===== config.mk =====
export PLATFORM = asap7
export DESIGN_NAME = datapath_section3_ctrl_flat
export DESIGN_NICKNAME = d
export VERILOG_FILES = /design/src/rtl/datapath_section3_ctrl_pkg.sv /design/src/rtl/datapath_section3_ctrl_if.sv /design/src/rtl/datapath_section3_ctrl.sv /design/src/flat_wrapper.sv
export SDC_FILE = /design/constraint.sdc
export NUM_CORES = 1
export LEC_CHECK = 0
export BUFFER_PORTS_ARGS = -buffer_cell BUFx4_ASAP7_75t_R
export CAP_MARGIN = 15
export CORE_MARGIN = 1
export CORE_UTILIZATION = 38
export CORNER = BC
export DETAILED_ROUTE_END_ITERATION = 8
export REMOVE_ABC_BUFFERS = 1
export SLEW_MARGIN = 10
export SYNTH_ARGS = -nofsm -noshare
export SYNTH_HDL_FRONTEND = slang
export SYNTH_SLANG_ARGS = --single-unit
export TNS_END_PERCENT = 30

===== constraint.sdc =====
# times in ps, capacitances in fF
create_clock -name CLK -period 290 [get_ports CLK]
set_input_delay 58 -clock CLK [delete_from_list [all_inputs] [get_ports CLK]]
set_output_delay 58 -clock CLK [all_outputs]
set_load 1 [all_outputs]

===== src/rtl/datapath_section3_ctrl_pkg.sv =====
// Shared types for the datapath_section3 search-loop controller.
// Holds the state enum, mux select names and the control-word decoder.
package ds3_pkg;

  localparam int unsigned WIDTH_DEF    = 16;
  localparam int unsigned MAX_ITER_DEF = 1024;

  localparam logic SEL_TWO  = 1'b1;
  localparam logic SEL_HOLD = 1'b0;
  localparam logic SEL_SUB  = 1'b0;
  localparam logic SEL_B    = 1'b1;

  typedef enum logic [2:0] {
    IDLE = 3'd0,
    INIT = 3'd1,
    EVAL = 3'd2,
    INCR = 3'd3,
    STEP = 3'd4,
    SAVE = 3'd5,
    DONE = 3'd6
  } state_t;

  typedef struct packed {
    logic ctrl3;
    logic ctrl4;
    logic ctrl5;
    logic ctrl8;
    logic ctrl9;
  } ctrl_t;

  // Datapath control word for a state; first picks two vs hold_m when saving.
  function automatic ctrl_t decode_ctrl(input state_t s, input logic first);
    ctrl_t c;
    c = '0;
    case (s)
      INIT: begin
        c.ctrl3 = SEL_TWO;
        c.ctrl9 = 1'b1;
        c.ctrl4 = SEL_SUB;
        c.ctrl8 = 1'b1;
      end
      INCR: c.ctrl5 = 1'b1;
      STEP: begin
        c.ctrl3 = SEL_HOLD;
        c.ctrl9 = 1'b1;
      end
      SAVE: begin
        c.ctrl3 = first ? SEL_TWO : SEL_HOLD;
        c.ctrl4 = SEL_B;
        c.ctrl8 = 1'b1;
      end
      default: c = '0;
    endcase
    return c;
  endfunction

endpackage


===== src/rtl/datapath_section3_ctrl_if.sv =====
// Controller-side bus: run request, evaluator handshake and datapath controls.
interface datapath_section3_ctrl_if #(
  parameter int unsigned WIDTH = 16
);
  logic             start;
  logic [WIDTH-1:0] limit;
  logic [WIDTH-1:0] mout;
  logic             eval_valid;
  logic             eval_hit;
  logic             CTRL3;
  logic             CTRL4;
  logic             CTRL5;
  logic             CTRL8;
  logic             CTRL9;
  logic             busy;
  logic             done;
  logic             found;
  logic             timeout;

  modport master (
    output start, limit, mout, eval_valid, eval_hit,
    input  CTRL3, CTRL4, CTRL5, CTRL8, CTRL9, busy, done, found, timeout
  );

  modport slave (
    input  start, limit, mout, eval_valid, eval_hit,
    output CTRL3, CTRL4, CTRL5, CTRL8, CTRL9, busy, done, found, timeout
  );
endinterface


===== src/rtl/datapath_section3_ctrl.sv =====
// Moore FSM stepping datapath_section3's m register until hit, limit or iteration cap.
// All outputs are registered from the next-state decode, so they track the state register.
module datapath_section3_ctrl
  import ds3_pkg::*;
#(
  parameter int unsigned WIDTH    = WIDTH_DEF,
  parameter int unsigned MAX_ITER = MAX_ITER_DEF
) (
  input logic                     CLK,
  input logic                     RST_N,
  datapath_section3_ctrl_if.slave bus
);

  localparam int unsigned CNT_W = $clog2(MAX_ITER + 1);

  state_t           state;
  state_t           state_next;
  logic [CNT_W-1:0] iter_cnt;
  logic [CNT_W-1:0] iter_next;
  logic             first;
  logic             first_next;
  logic             found_next;
  logic             timeout_next;
  ctrl_t            ctrl_next;
  logic [WIDTH-1:0] m_val;
  logic [WIDTH-1:0] lim_val;

  assign m_val   = bus.mout;
  assign lim_val = bus.limit;

  // Next-state, flag and control-word decode.
  always_comb begin
    state_next   = state;
    iter_next    = iter_cnt;
    first_next   = first;
    found_next   = bus.found;
    timeout_next = bus.timeout;
    case (state)
      IDLE: begin
        if (bus.start) begin
          state_next   = INIT;
          found_next   = 1'b0;
          timeout_next = 1'b0;
          iter_next    = '0;
        end
      end
      INIT: begin
        first_next = 1'b1;
        state_next = EVAL;
      end
      EVAL: begin
        if (bus.eval_valid) begin
          iter_next = iter_cnt + CNT_W'(1);
          if (bus.eval_hit) begin
            state_next = SAVE;
          end else if (m_val >= lim_val) begin
            state_next = DONE;
          end else if (32'(iter_cnt) + 32'd1 == 32'(MAX_ITER)) begin
            state_next   = DONE;
            timeout_next = 1'b1;
          end else begin
            state_next = INCR;
          end
        end
      end
      INCR: state_next = STEP;
      STEP: begin
        first_next = 1'b0;
        state_next = EVAL;
      end
      SAVE: begin
        found_next = 1'b1;
        state_next = DONE;
      end
      DONE:    state_next = IDLE;
      default: state_next = IDLE;
    endcase
    ctrl_next = decode_ctrl(state_next, first_next);
  end

  // State, counter and registered outputs.
  always_ff @(posedge CLK or negedge RST_N) begin
    if (!RST_N) begin
      state       <= IDLE;
      iter_cnt    <= '0;
      first       <= 1'b0;
      bus.CTRL3   <= 1'b0;
      bus.CTRL4   <= 1'b0;
      bus.CTRL5   <= 1'b0;
      bus.CTRL8   <= 1'b0;
      bus.CTRL9   <= 1'b0;
      bus.busy    <= 1'b0;
      bus.done    <= 1'b0;
      bus.found   <= 1'b0;
      bus.timeout <= 1'b0;
    end else begin
      state       <= state_next;
      iter_cnt    <= iter_next;
      first       <= first_next;
      bus.CTRL3   <= ctrl_next.ctrl3;
      bus.CTRL4   <= ctrl_next.ctrl4;
      bus.CTRL5   <= ctrl_next.ctrl5;
      bus.CTRL8   <= ctrl_next.ctrl8;
      bus.CTRL9   <= ctrl_next.ctrl9;
      bus.busy    <= (state_next != IDLE);
      bus.done    <= (state_next == DONE);
      bus.found   <= found_next;
      bus.timeout <= timeout_next;
    end
  end

endmodule

===== src/flat_wrapper.sv =====
// flat-port wrapper written by rule: the top's interface ports become plain ports
module datapath_section3_ctrl_flat import ds3_pkg::*;
#(
  parameter int unsigned WIDTH    = WIDTH_DEF,
  parameter int unsigned MAX_ITER = MAX_ITER_DEF
)
  (CLK, RST_N, bus_start, bus_limit, bus_mout, bus_eval_valid, bus_eval_hit, bus_CTRL3, bus_CTRL4, bus_CTRL5, bus_CTRL8, bus_CTRL9, bus_busy, bus_done, bus_found, bus_timeout);
  datapath_section3_ctrl_if #(.WIDTH(WIDTH)) bus_i ();
  input logic CLK;
  input logic RST_N;
  input wire logic [$bits(bus_i.start)-1:0] bus_start;
  input wire logic [$bits(bus_i.limit)-1:0] bus_limit;
  input wire logic [$bits(bus_i.mout)-1:0] bus_mout;
  input wire logic [$bits(bus_i.eval_valid)-1:0] bus_eval_valid;
  input wire logic [$bits(bus_i.eval_hit)-1:0] bus_eval_hit;
  output wire logic [$bits(bus_i.CTRL3)-1:0] bus_CTRL3;
  output wire logic [$bits(bus_i.CTRL4)-1:0] bus_CTRL4;
  output wire logic [$bits(bus_i.CTRL5)-1:0] bus_CTRL5;
  output wire logic [$bits(bus_i.CTRL8)-1:0] bus_CTRL8;
  output wire logic [$bits(bus_i.CTRL9)-1:0] bus_CTRL9;
  output wire logic [$bits(bus_i.busy)-1:0] bus_busy;
  output wire logic [$bits(bus_i.done)-1:0] bus_done;
  output wire logic [$bits(bus_i.found)-1:0] bus_found;
  output wire logic [$bits(bus_i.timeout)-1:0] bus_timeout;
  assign bus_i.start = bus_start;
  assign bus_i.limit = bus_limit;
  assign bus_i.mout = bus_mout;
  assign bus_i.eval_valid = bus_eval_valid;
  assign bus_i.eval_hit = bus_eval_hit;
  assign bus_CTRL3 = bus_i.CTRL3;
  assign bus_CTRL4 = bus_i.CTRL4;
  assign bus_CTRL5 = bus_i.CTRL5;
  assign bus_CTRL8 = bus_i.CTRL8;
  assign bus_CTRL9 = bus_i.CTRL9;
  assign bus_busy = bus_i.busy;
  assign bus_done = bus_i.done;
  assign bus_found = bus_i.found;
  assign bus_timeout = bus_i.timeout;
  datapath_section3_ctrl #(.WIDTH(WIDTH), .MAX_ITER(MAX_ITER)) u_core (.CLK(CLK), .RST_N(RST_N), .bus(bus_i));
endmodule

==> results.sh, run 1 <==
export IMPL_multi_input_area_um2=10.9
export IMPL_clock_skew_ps=4.29
export IMPL_path_cells="NAND2x2, OR3x2, AO21x2, OR4x1, OR2x2, XNOR2x1, NOR2x2"
export IMPL_cts_root_buf="BUFx2"
export IMPL_globalRoute_totalOverflow=0
export IMPL_placed_cell_area_um2=29.1
export IMPL_cts_buffers=3
export IMPL_fmax_mhz=4170
export IMPL_num_fill_cells=305
export IMPL_hold_path_class="in -> async"
export IMPL_layout_common_cells="45 x BUFx4, 38 x INVx1, 24 x DFFASRHQNx1, 24 x TIEHIx1, 9 x AND3x1"
export IMPL_cts_max_level=1
export IMPL_fp_coreArea_um2=57.6
export IMPL_crit_type="reg -> reg"
export IMPL_path_buf_inv=0
export IMPL_grt_pass1_vias=1516
export IMPL_hold_viol=0
export IMPL_fin_area_um2=29.4
export IMPL_synth_ff_type="DFFASRHQNx1"
export IMPL_antenna_cells=0
export IMPL_p_leak_nw=14.7
export IMPL_max_stage_delay_ps=69
export IMPL_ir_drop_uv=3330
export IMPL_clock_path_buffers=2
export IMPL_num_io_pins=46
export IMPL_fin_nets=272
export IMPL_max_cap_viol_count=0
export IMPL_cp_top_family="simple AND/OR/NAND/NOR gates"
export IMPL_start_util_pct=38.8
export IMPL_via_per_inst=5.50
export IMPL_tritoncts="built"
export IMPL_cts_sinks=24
export IMPL_grt_setup_unrepaired="false"
export IMPL_cts_resized=0
export IMPL_power_density_mw_per_mm2=15100
export IMPL_drtIter0Drc=14
export IMPL_insertion_delay_ps=37
export IMPL_synth_area_um2=22.4
export IMPL_drc=0
export IMPL_reg2reg_to="u_core.iter_cnt[10]"
export IMPL_async_reset_ff_share_pct=100
export IMPL_finalSetupTns_ps=0
export IMPL_postCtsSetupBuffers=0
export IMPL_yosysUniqueCellTypes=40
export IMPL_grt_max_degree=25
export IMPL_fp_row_count=28
export IMPL_slew_viol_final=0
export IMPL_final_util_pct=51.0
export IMPL_vias=1594
export IMPL_firstDrtPassIters=2
export IMPL_gp_congestion=0.507
export IMPL_final_common_cell="BUFx4"
export IMPL_layout_drive_gt1_share_pct=37.6
export IMPL_cp_num_cells=7
export IMPL_cp_data_required_time_ps=314
export IMPL_crit_path_end="u_core.iter_cnt[10]"
export IMPL_r2r_cells=7
export IMPL_tightestPinTransition_ps=62.0
export IMPL_dp_hpwl_um=318
export IMPL_reg2reg_from="u_core.state[0]"
export IMPL_setup_viol=0
export IMPL_seq_area_frac_synth_pct=40.7
export IMPL_ctsHoldBuffers=0
export IMPL_seqCellArea_um2=9.10
export IMPL_start_kind="register"
export IMPL_arrival_ps=264
export IMPL_avgSynthCellArea_um2=0.135
export IMPL_clkTransAtPathRegs_ps=32
export IMPL_final_min_clock_period_ps=240
export IMPL_final_antenna_net_count=0
export IMPL_cp_startpoint="u_core.state[0]"
export IMPL_yosys_register_bits=24
export IMPL_worst_r2r_setup_slack_ps=50
export IMPL_relSlewSlack_pct=80.6
export IMPL_slowest_stage="DFFASRHQNx1"
export IMPL_status="finished clean"
export IMPL_wire_per_inst_um=1.29
export IMPL_die_h_um=9.67
export IMPL_io_buffers=45
export IMPL_grt_use_total_pct=5.29
export IMPL_grt_pass1_wl_um=638
export IMPL_syn_inst=166
export IMPL_dieWidth_um=9.67
export IMPL_cp_max_fo=8
export IMPL_ys_warn_count=1
export IMPL_cp_end_kind="register"
export IMPL_die_area_um2=93.5
export IMPL_area_growth_pct=31.4
export IMPL_fin_crit_sh_pct=82.7
export IMPL_routed_wl_um=375
## cells by family (layout without fill, tap and decap cells)
| kind of cell | count (synthesis) | in the layout | synth area share [%] |
|---|---|---|---|
| AO/OA/AOI/OAI | 36 | 36 | 19.6 |
| other | 1 | 24 | 0.196 |
| XOR/XNOR | 10 | 10 | 7.37 |
| adder cells (fa/ha/maj) | 2 | 2 | 1.17 |
| buffers and inverters | 44 | 89 | 10.4 |
| AND/OR/NAND/NOR | 49 | 49 | 20.6 |
| flip-flops | 24 | 24 | 40.7 |
## routing by layer
metal / routed length [µm] / GRT usage (%)
M2: 139 / 11.2
M3: 171 / 9.93
M4: 51 / 3.04
M5: 13 / 1.80
M6: 0 / 0
M7: 0 / 0
## cells in the mapped netlist (2+ instances only)
cell type,count,share of area (%)
INVx1,38,7.4
DFFASRHQNx1,24,41
AND3x1,9,3.5
OR3x1,8,3.1
AO21x1,7,2.7
AND2x2,6,2.3
OA211x2,6,3.1
XNOR2x2,6,4.3
NAND2x1,5,2.0
OR2x2,5,2.0
AOI21x1,4,2.1
NOR2x1,4,1.6
OR4x1,4,1.8
AO22x1,3,1.8
BUFx6f,3,2.0
OA21x2,3,1.4
XNOR2x1,3,2.3
AND4x1,2,0.91
AO221x1,2,1.3
AOI22x1,2,1.3
MAJx2,2,1.2
OAI21x1,2,1.0
## state kept, by name (all words and copies together), names as in the netlist
register,flops
u_core.bus.found,1
u_core.first,1
u_core.bus.busy,1
u_core.bus.CTRL9,1
u_core.state,3
u_core.bus.CTRL5,1
u_core.bus.CTRL3,1
u_core.iter_cnt,11
u_core.bus.timeout,1
u_core.bus.done,1
u_core.bus.CTRL8,1
u_core.bus.CTRL4,1
## power by group
group,internal [mW],switching (mW)
combinational,0.120,0.0950
clock,0.0162,0.0396
sequential,0.137,0.0358
total,0.273,0.171
## per-stage QoR
| stage | setup slack, ps | hold WS, ps | power, mW | cells |
|---|---|---|---|---|
| floorplan | 59.2 | 38.3 | 0.323 | 184 |
| global placement | 50.1 | 42.1 | 0.391 | 286 |
| detailed placement | 47.8 | 42.9 | 0.392 | 286 |
| CTS | 49.8 | 23.0 | 0.445 | 290 |
| global route | 42.6 | 22.7 | 0.460 | 290 |
| finish | 50.2 | 20.6 | 0.443 | 290 |
## final cells by class
cell class | instances | area share, %
clock buffer | 3 | 0.745
tap | 56 | 5.56
sequential | 24 | 31.0
multi-input combinational | 97 | 37.1
timing repair buffer | 46 | 15.9
tie | 24 | 3.57
inverter | 39 | 5.86
clock inverter | 1 | 0.248
## how the worst min path moves through the flow
stage / startpoint / end / slack (ps) / depth (start not counted)
after global placement: u_core.bus.found / u_core.bus.found / 42 / 1
after floorplan: u_core.bus.timeout / u_core.bus.timeout / 38 / 1
after global routing: RST_N / u_core.iter_cnt[8] / 23 / 1
after detailed placement: u_core.bus.found / u_core.bus.found / 43 / 1
final: RST_N / u_core.iter_cnt[8] / 21 / 1
after CTS: RST_N / u_core.iter_cnt[8] / 23 / 1
No activity file was read; power rests on OpenSTA's default activity.
==> inputs of run 2 (changes only) <==
==> constraint.sdc (replaced) <==
# times in ps, capacitances in fF
create_clock -name CLK -period 221 [get_ports CLK]
set_input_delay 44.2 -clock CLK [delete_from_list [all_inputs] [get_ports CLK]]
set_output_delay 44.2 -clock CLK [all_outputs]
set_load 1 [all_outputs]
==> results.sh, run 2 (same netlist as run 1, synthesis figures left out) <==
export IMPL_status="finished clean"
export IMPL_finalSetupTns_ps=0
export IMPL_slew_viol_final=0
export IMPL_cp_top_family="simple AND/OR/NAND/NOR gates"
export IMPL_drtIter0Drc=20
export IMPL_antenna_cells=0
export IMPL_r2r_cells=7
export IMPL_fp_coreArea_um2=57.6
export IMPL_grt_pass1_wl_um=644
export IMPL_fin_nets=285
export IMPL_detailroute_wirelength_m4_um=47
export IMPL_final_antenna_net_count=0
export IMPL_fp_row_count=28
export IMPL_insertion_delay_ps=36
export IMPL_hold_path_class="in -> async"
export IMPL_cp_data_required_time_ps=247
export IMPL_cp_max_fo=4
export IMPL_clock_path_buffers=2
export IMPL_whs_ps=10.9
export IMPL_wire_per_inst_um=1.25
export IMPL_num_io_pins=46
export IMPL_io_buffers=45
export IMPL_drc=0
export IMPL_layout_drive_gt1_share_pct=40.7
export IMPL_cts_resized=0
export IMPL_fin_crit_sh_pct=95.9
export IMPL_path_buf_inv=0
export IMPL_dp_hpwl_um=329
export IMPL_arrival_ps=238
export IMPL_grt_use_total_pct=5.46
export IMPL_cts_root_buf="BUFx2"
export IMPL_wl_m2_um=138
export IMPL_grt_pass1_vias=1597
export IMPL_start_util_pct=38.8
export IMPL_cts_max_level=1
export IMPL_worst_r2r_setup_slack_ps=9
export IMPL_cp_end_kind="register"
export IMPL_grt_setup_unrepaired="false"
export IMPL_fmax_mhz=4720
export IMPL_layout_common_cells="45 x BUFx4, 38 x INVx1, 24 x DFFASRHQNx1, 24 x TIEHIx1, 14 x BUFx3"
export IMPL_path_cells="OR4x1, OR3x1, AO21x2, OR4x1, OR2x2, XNOR2x1, NOR2x2"
export IMPL_via_per_inst=5.33
export IMPL_largest_reg_flops=11
export IMPL_globalRoute_totalOverflow=0
export IMPL_die_h_um=9.67
export IMPL_routed_wl_um=377
export IMPL_area_growth_pct=36.1
export IMPL_reg2reg_from="u_core.iter_cnt[3]"
export IMPL_wl_m3_um=172
export IMPL_crit_type="reg -> reg"
export IMPL_clock_skew_ps=3.40
export IMPL_final_min_clock_period_ps=212
export IMPL_num_fill_cells=322
export IMPL_slowest_stage="DFFASRHQNx1"
export IMPL_relSlewSlack_pct=86.2
export IMPL_vias=1611
export IMPL_crit_top_cell="OR4x1"
export IMPL_regMostFlops="u_core.iter_cnt"
export IMPL_tritoncts="built"
export IMPL_gp_congestion=0.514
export IMPL_ir_drop_uv=3320
export IMPL_clkTransAtPathRegs_ps=29
export IMPL_die_area_um2=93.5
export IMPL_power_density_mw_per_mm2=19900
export IMPL_top_regs="u_core.iter_cnt x11, u_core.state x3"
export IMPL_p_leak_nw=16.1
export IMPL_setup_viol=0
export IMPL_firstDrtPassIters=2
export IMPL_grt_max_degree=25
export IMPL_reg2reg_to="u_core.iter_cnt[10]"
export IMPL_cts_sinks=24
export IMPL_cts_buffers=3
export IMPL_tightestPinTransition_ps=44.1
export IMPL_final_common_cell="BUFx4"
export IMPL_hold_viol=0
export IMPL_max_stage_delay_ps=47
export IMPL_start_kind="register"
export IMPL_dieWidth_um=9.67
export IMPL_max_cap_viol_count=0
run 2: cell types whose count changed in the layout (fill, tap and decap cells not counted):
cell,delta
INVx3,-1
BUFx3,+13
run 2: worst max path at each step:
stage                        from             endpoint  cells after the start
2_1_floorplan     u_core.state[0]  u_core.iter_cnt[10]                      7
3_3_place_gp          bus_mout[6]      u_core.state[0]                      8
3_5_place_dp         bus_limit[6]      u_core.state[0]                      8
4_1_cts        u_core.iter_cnt[3]  u_core.iter_cnt[10]                      7
5_1_grt        u_core.iter_cnt[2]  u_core.iter_cnt[10]                      7
6_report       u_core.iter_cnt[3]  u_core.iter_cnt[10]                      7
run 2: timing repair:
action / in CTS / in global routing
setup buffers: 0 / 1
hold buffers: 0 / 0
setup endpoints to repair: 0 / 1
run 2: cell type report:
type	count	area [µm²]	share of cell area (%)
clock buffer	3	0.219	0.719
inverter	39	1.72	5.65
multi-input combinational	97	10.9	35.8
sequential	24	9.10	29.9
tap	56	1.63	5.37
tie	24	1.05	3.45
timing repair buffer	59	5.82	19.1
run 2: per-layer routing:
layer  global-route usage (%)  share of wire, %  vias to the layer above
M7                          0                 0                        -
M6                          0                 0                        0
M5                       2.46               4.8                        0
M4                       2.99                12                       16
M3                       10.6                46                       70
M2                       10.8                37                      841
M1                          -                 -                      684
run 2: where the power goes:
part	total, mW	internal, mW	leakage (nW)	switching (mW)
logic	0.336	0.183	13.4	0.153
clock network	0.0655	0.0187	0.130	0.0468
registers	0.203	0.180	2.52	0.0235
total	0.604	0.381	16.1	0.224
run 2: metrics by stage:
| stage | cell area [µm²] | worst slack, ps | std cells | utilization [%] | total power [mW] |
|---|---|---|---|---|---|
| 3_5_place_dp | 30.1 | -6.14 | 298 | 52.3 | 0.546 |
| 3_3_place_gp | 30.1 | -5.03 | 298 | 52.3 | 0.544 |
| 6_report | 30.4 | 9.15 | 302 | 52.9 | 0.604 |
| 2_1_floorplan | 22.8 | -9.75 | 184 | - | 0.424 |
| 5_1_grt | 30.4 | 2.08 | 302 | 52.9 | 0.628 |
| 4_1_cts | 30.3 | 3.75 | 301 | 52.7 | 0.609 |
==> inputs of run 3 (changes only) <==
--- a/config.mk
+++ b/config.mk
@@ -5,12 +5,14 @@
 export SDC_FILE = /design/constraint.sdc
 export NUM_CORES = 1
 export LEC_CHECK = 0
-export BUFFER_PORTS_ARGS = -buffer_cell BUFx4_ASAP7_75t_R
+export BUFFER_PORTS_ARGS = -buffer_cell BUFx2_ASAP7_75t_R
 export CAP_MARGIN = 15
+export CORE_ASPECT_RATIO = 0.9
 export CORE_MARGIN = 1
 export CORE_UTILIZATION = 38
 export CORNER = BC
 export DETAILED_ROUTE_END_ITERATION = 8
+export GPL_TIMING_DRIVEN = 0
 export REMOVE_ABC_BUFFERS = 1
 export SLEW_MARGIN = 10
 export SYNTH_ARGS = -nofsm -noshare
==> results.sh, run 3 (same netlist as run 1, synthesis figures left out) <==
export IMPL_status="finished clean"
export IMPL_die_area_um2=93.5
export IMPL_area_growth_pct=29.4
export IMPL_drtIter0Drc=30
export IMPL_num_fill_cells=329
export IMPL_hold_path_class="in -> async"
export IMPL_pwr_share_seq_pct=34.0
export IMPL_crit_type="reg -> reg"
export IMPL_seqCellArea_um2=9.10
export IMPL_slew_viol_final=0
export IMPL_final_min_clock_period_ps=215
export IMPL_fmax_mhz=4650
export IMPL_grt_max_degree=25
export IMPL_fp_coreArea_um2=56.5
export IMPL_combPwrFrac_pct=53.7
export IMPL_swShare_pct=38.8
export IMPL_firstDrtPassIters=2
export IMPL_crit_top_cell="OR4x1"
export IMPL_arrival_ps=240
export IMPL_fin_crit_sh_pct=97.4
export IMPL_top_regs="u_core.iter_cnt x11, u_core.state x3"
export IMPL_layout_common_cells="48 x BUFx2, 38 x INVx1, 24 x DFFASRHQNx1, 24 x TIEHIx1, 12 x BUFx3"
export IMPL_insertion_delay_ps=37
export IMPL_net_switching_power_mw=0.232
export IMPL_gp_congestion=0.513
export IMPL_grt_setup_unrepaired="false"
export IMPL_die_h_um=9.28
export IMPL_vias=1591
export IMPL_setup_ws_ps=5.79
export IMPL_worst_r2r_setup_slack_ps=6
export IMPL_grt_pass1_vias=1562
export IMPL_finalNonFillerCells=297
export IMPL_dp_cells=281
export IMPL_cts_root_buf="BUFx2"
export IMPL_num_io_pins=46
export IMPL_path_cells="OR4x1, OR3x1, AO21x2, OR4x1, OR2x2, XNOR2x1, NOR2x2"
export IMPL_ir_drop_uv=4460
export IMPL_final_util_pct=51.2
export IMPL_fin_total_pwr_mw=0.599
export IMPL_cp_top_family="simple AND/OR/NAND/NOR gates"
export IMPL_regMostFlops="u_core.iter_cnt"
export IMPL_cp_num_cells=7
export IMPL_clock_path_buffers=2
export IMPL_setup_viol=0
export IMPL_multi_input_area_um2=10.9
export IMPL_clkTransAtPathRegs_ps=31
export IMPL_globalRoute_totalOverflow=0
export IMPL_fin_nets=283
export IMPL_internal_power_mw=0.367
export IMPL_antenna_cells=0
export IMPL_power_density_mw_per_mm2=20700
export IMPL_cp_end_kind="register"
export IMPL_grt_use_total_pct=5.41
export IMPL_max_cap_viol_count=0
export IMPL_tritoncts="built"
export IMPL_ctsHoldBuffers=0
export IMPL_m2_usage_pct=11.6
export IMPL_clock_skew_ps=3.19
export IMPL_final_antenna_net_count=0
export IMPL_hold_viol=0
export IMPL_cts_max_level=1
export IMPL_dp_hpwl_um=314
export IMPL_final_common_cell="BUFx2"
export IMPL_start_util_pct=39.6
export IMPL_drc=0
export IMPL_path_buf_inv=0
export IMPL_cts_buffers=3
export IMPL_p_leak_nw=14.5
export IMPL_via_per_inst=5.36
export IMPL_tightestPinTransition_ps=76.7
export IMPL_grt_pass1_wl_um=658
export IMPL_io_buffers=45
export IMPL_clkPwrFrac_pct=12.3
export IMPL_slowest_stage="DFFASRHQNx1"
export IMPL_max_stage_delay_ps=51
export IMPL_largest_reg_flops=11
export IMPL_fp_row_count=26
export IMPL_busiest_layer="M2"
export IMPL_cp_max_fo=4
export IMPL_layout_drive_gt1_share_pct=40.8
export IMPL_dieWidth_um=10.1
export IMPL_r2r_cells=7
export IMPL_m4_usage_pct=3.32
export IMPL_cts_sinks=24
export IMPL_start_kind="register"
export IMPL_cp_data_required_time_ps=245
export IMPL_wire_per_inst_um=1.31
export IMPL_place_ws_ps=-24.8
export IMPL_relSlewSlack_pct=76.0
export IMPL_routed_wl_um=390
export IMPL_grtUsagem3_pct=9.49
run 3: cell types whose count changed in the layout (fill, tap and decap cells not counted), sizes merged:
cell	before	now
INV	39	40
BUF	62	60
run 3: layout make-up:
class	instances	share of cell area, %
multi-input combinational	97	37.7
tie	24	3.63
clock inverter	1	0.252
clock buffer	3	0.756
tap	52	5.24
inverter	39	5.95
timing repair buffer	57	15.0
sequential	24	31.5
run 3: power groups by stage:
stage	registers [mW]	logic, mW	clock network [mW]
2_1_floorplan	0.226	0.198	0
3_3_place_gp	0.231	0.256	0
3_5_place_dp	0.231	0.257	0
4_1_cts	0.203	0.312	0.0747
5_1_grt	0.206	0.338	0.0792
6_report	0.204	0.322	0.0734
run 3: routing by layer:
layer,wire length [µm],up-vias
M3,165,65
M1,-,681
M2,161,829
M5,18,0
M4,45,16
M6,0,0
M7,0,-
run 3: worst reg2reg max path, stage by stage, from the launching register on:
cell and delay [ps]:
DFFASRHQNx1 51, OR4x1 30, OR3x1 25, AO21x2 24, OR4x1 27, OR2x2 21, XNOR2x1 18, NOR2x2 8
run 3: repair_timing:
action                                  4_1_cts  5_1_grt
setup buffers                                 9        3
resized for setup                             1        0
endpoints found under the setup margin        3        1
pin swaps                                     2        2
gates cloned                                  0        0
run 3: path summary, 6_finish.rpt:
| path | to | start |
|---|---|---|
| max in group asynchronous | u_core.iter_cnt[9] | RST_N |
| min in group CLK | u_core.bus.CTRL4 | bus_eval_hit |
| max | u_core.iter_cnt[10] | u_core.iter_cnt[3] |
| min reg2reg | u_core.bus.timeout | u_core.bus.timeout |
| max reg2reg | u_core.iter_cnt[10] | u_core.iter_cnt[3] |
| min | u_core.bus.CTRL9 | RST_N |
run 3: through the flow:
step	hold slack (ps)	instance area (µm²)	setup TNS, ps
3_3_place_gp	40.0	27.6	-41.5
6_report	12.8	28.9	0
2_1_floorplan	27.3	22.8	-9.75
3_5_place_dp	40.2	27.6	-43.5
5_1_grt	12.7	28.9	0
4_1_cts	14.0	28.6	0
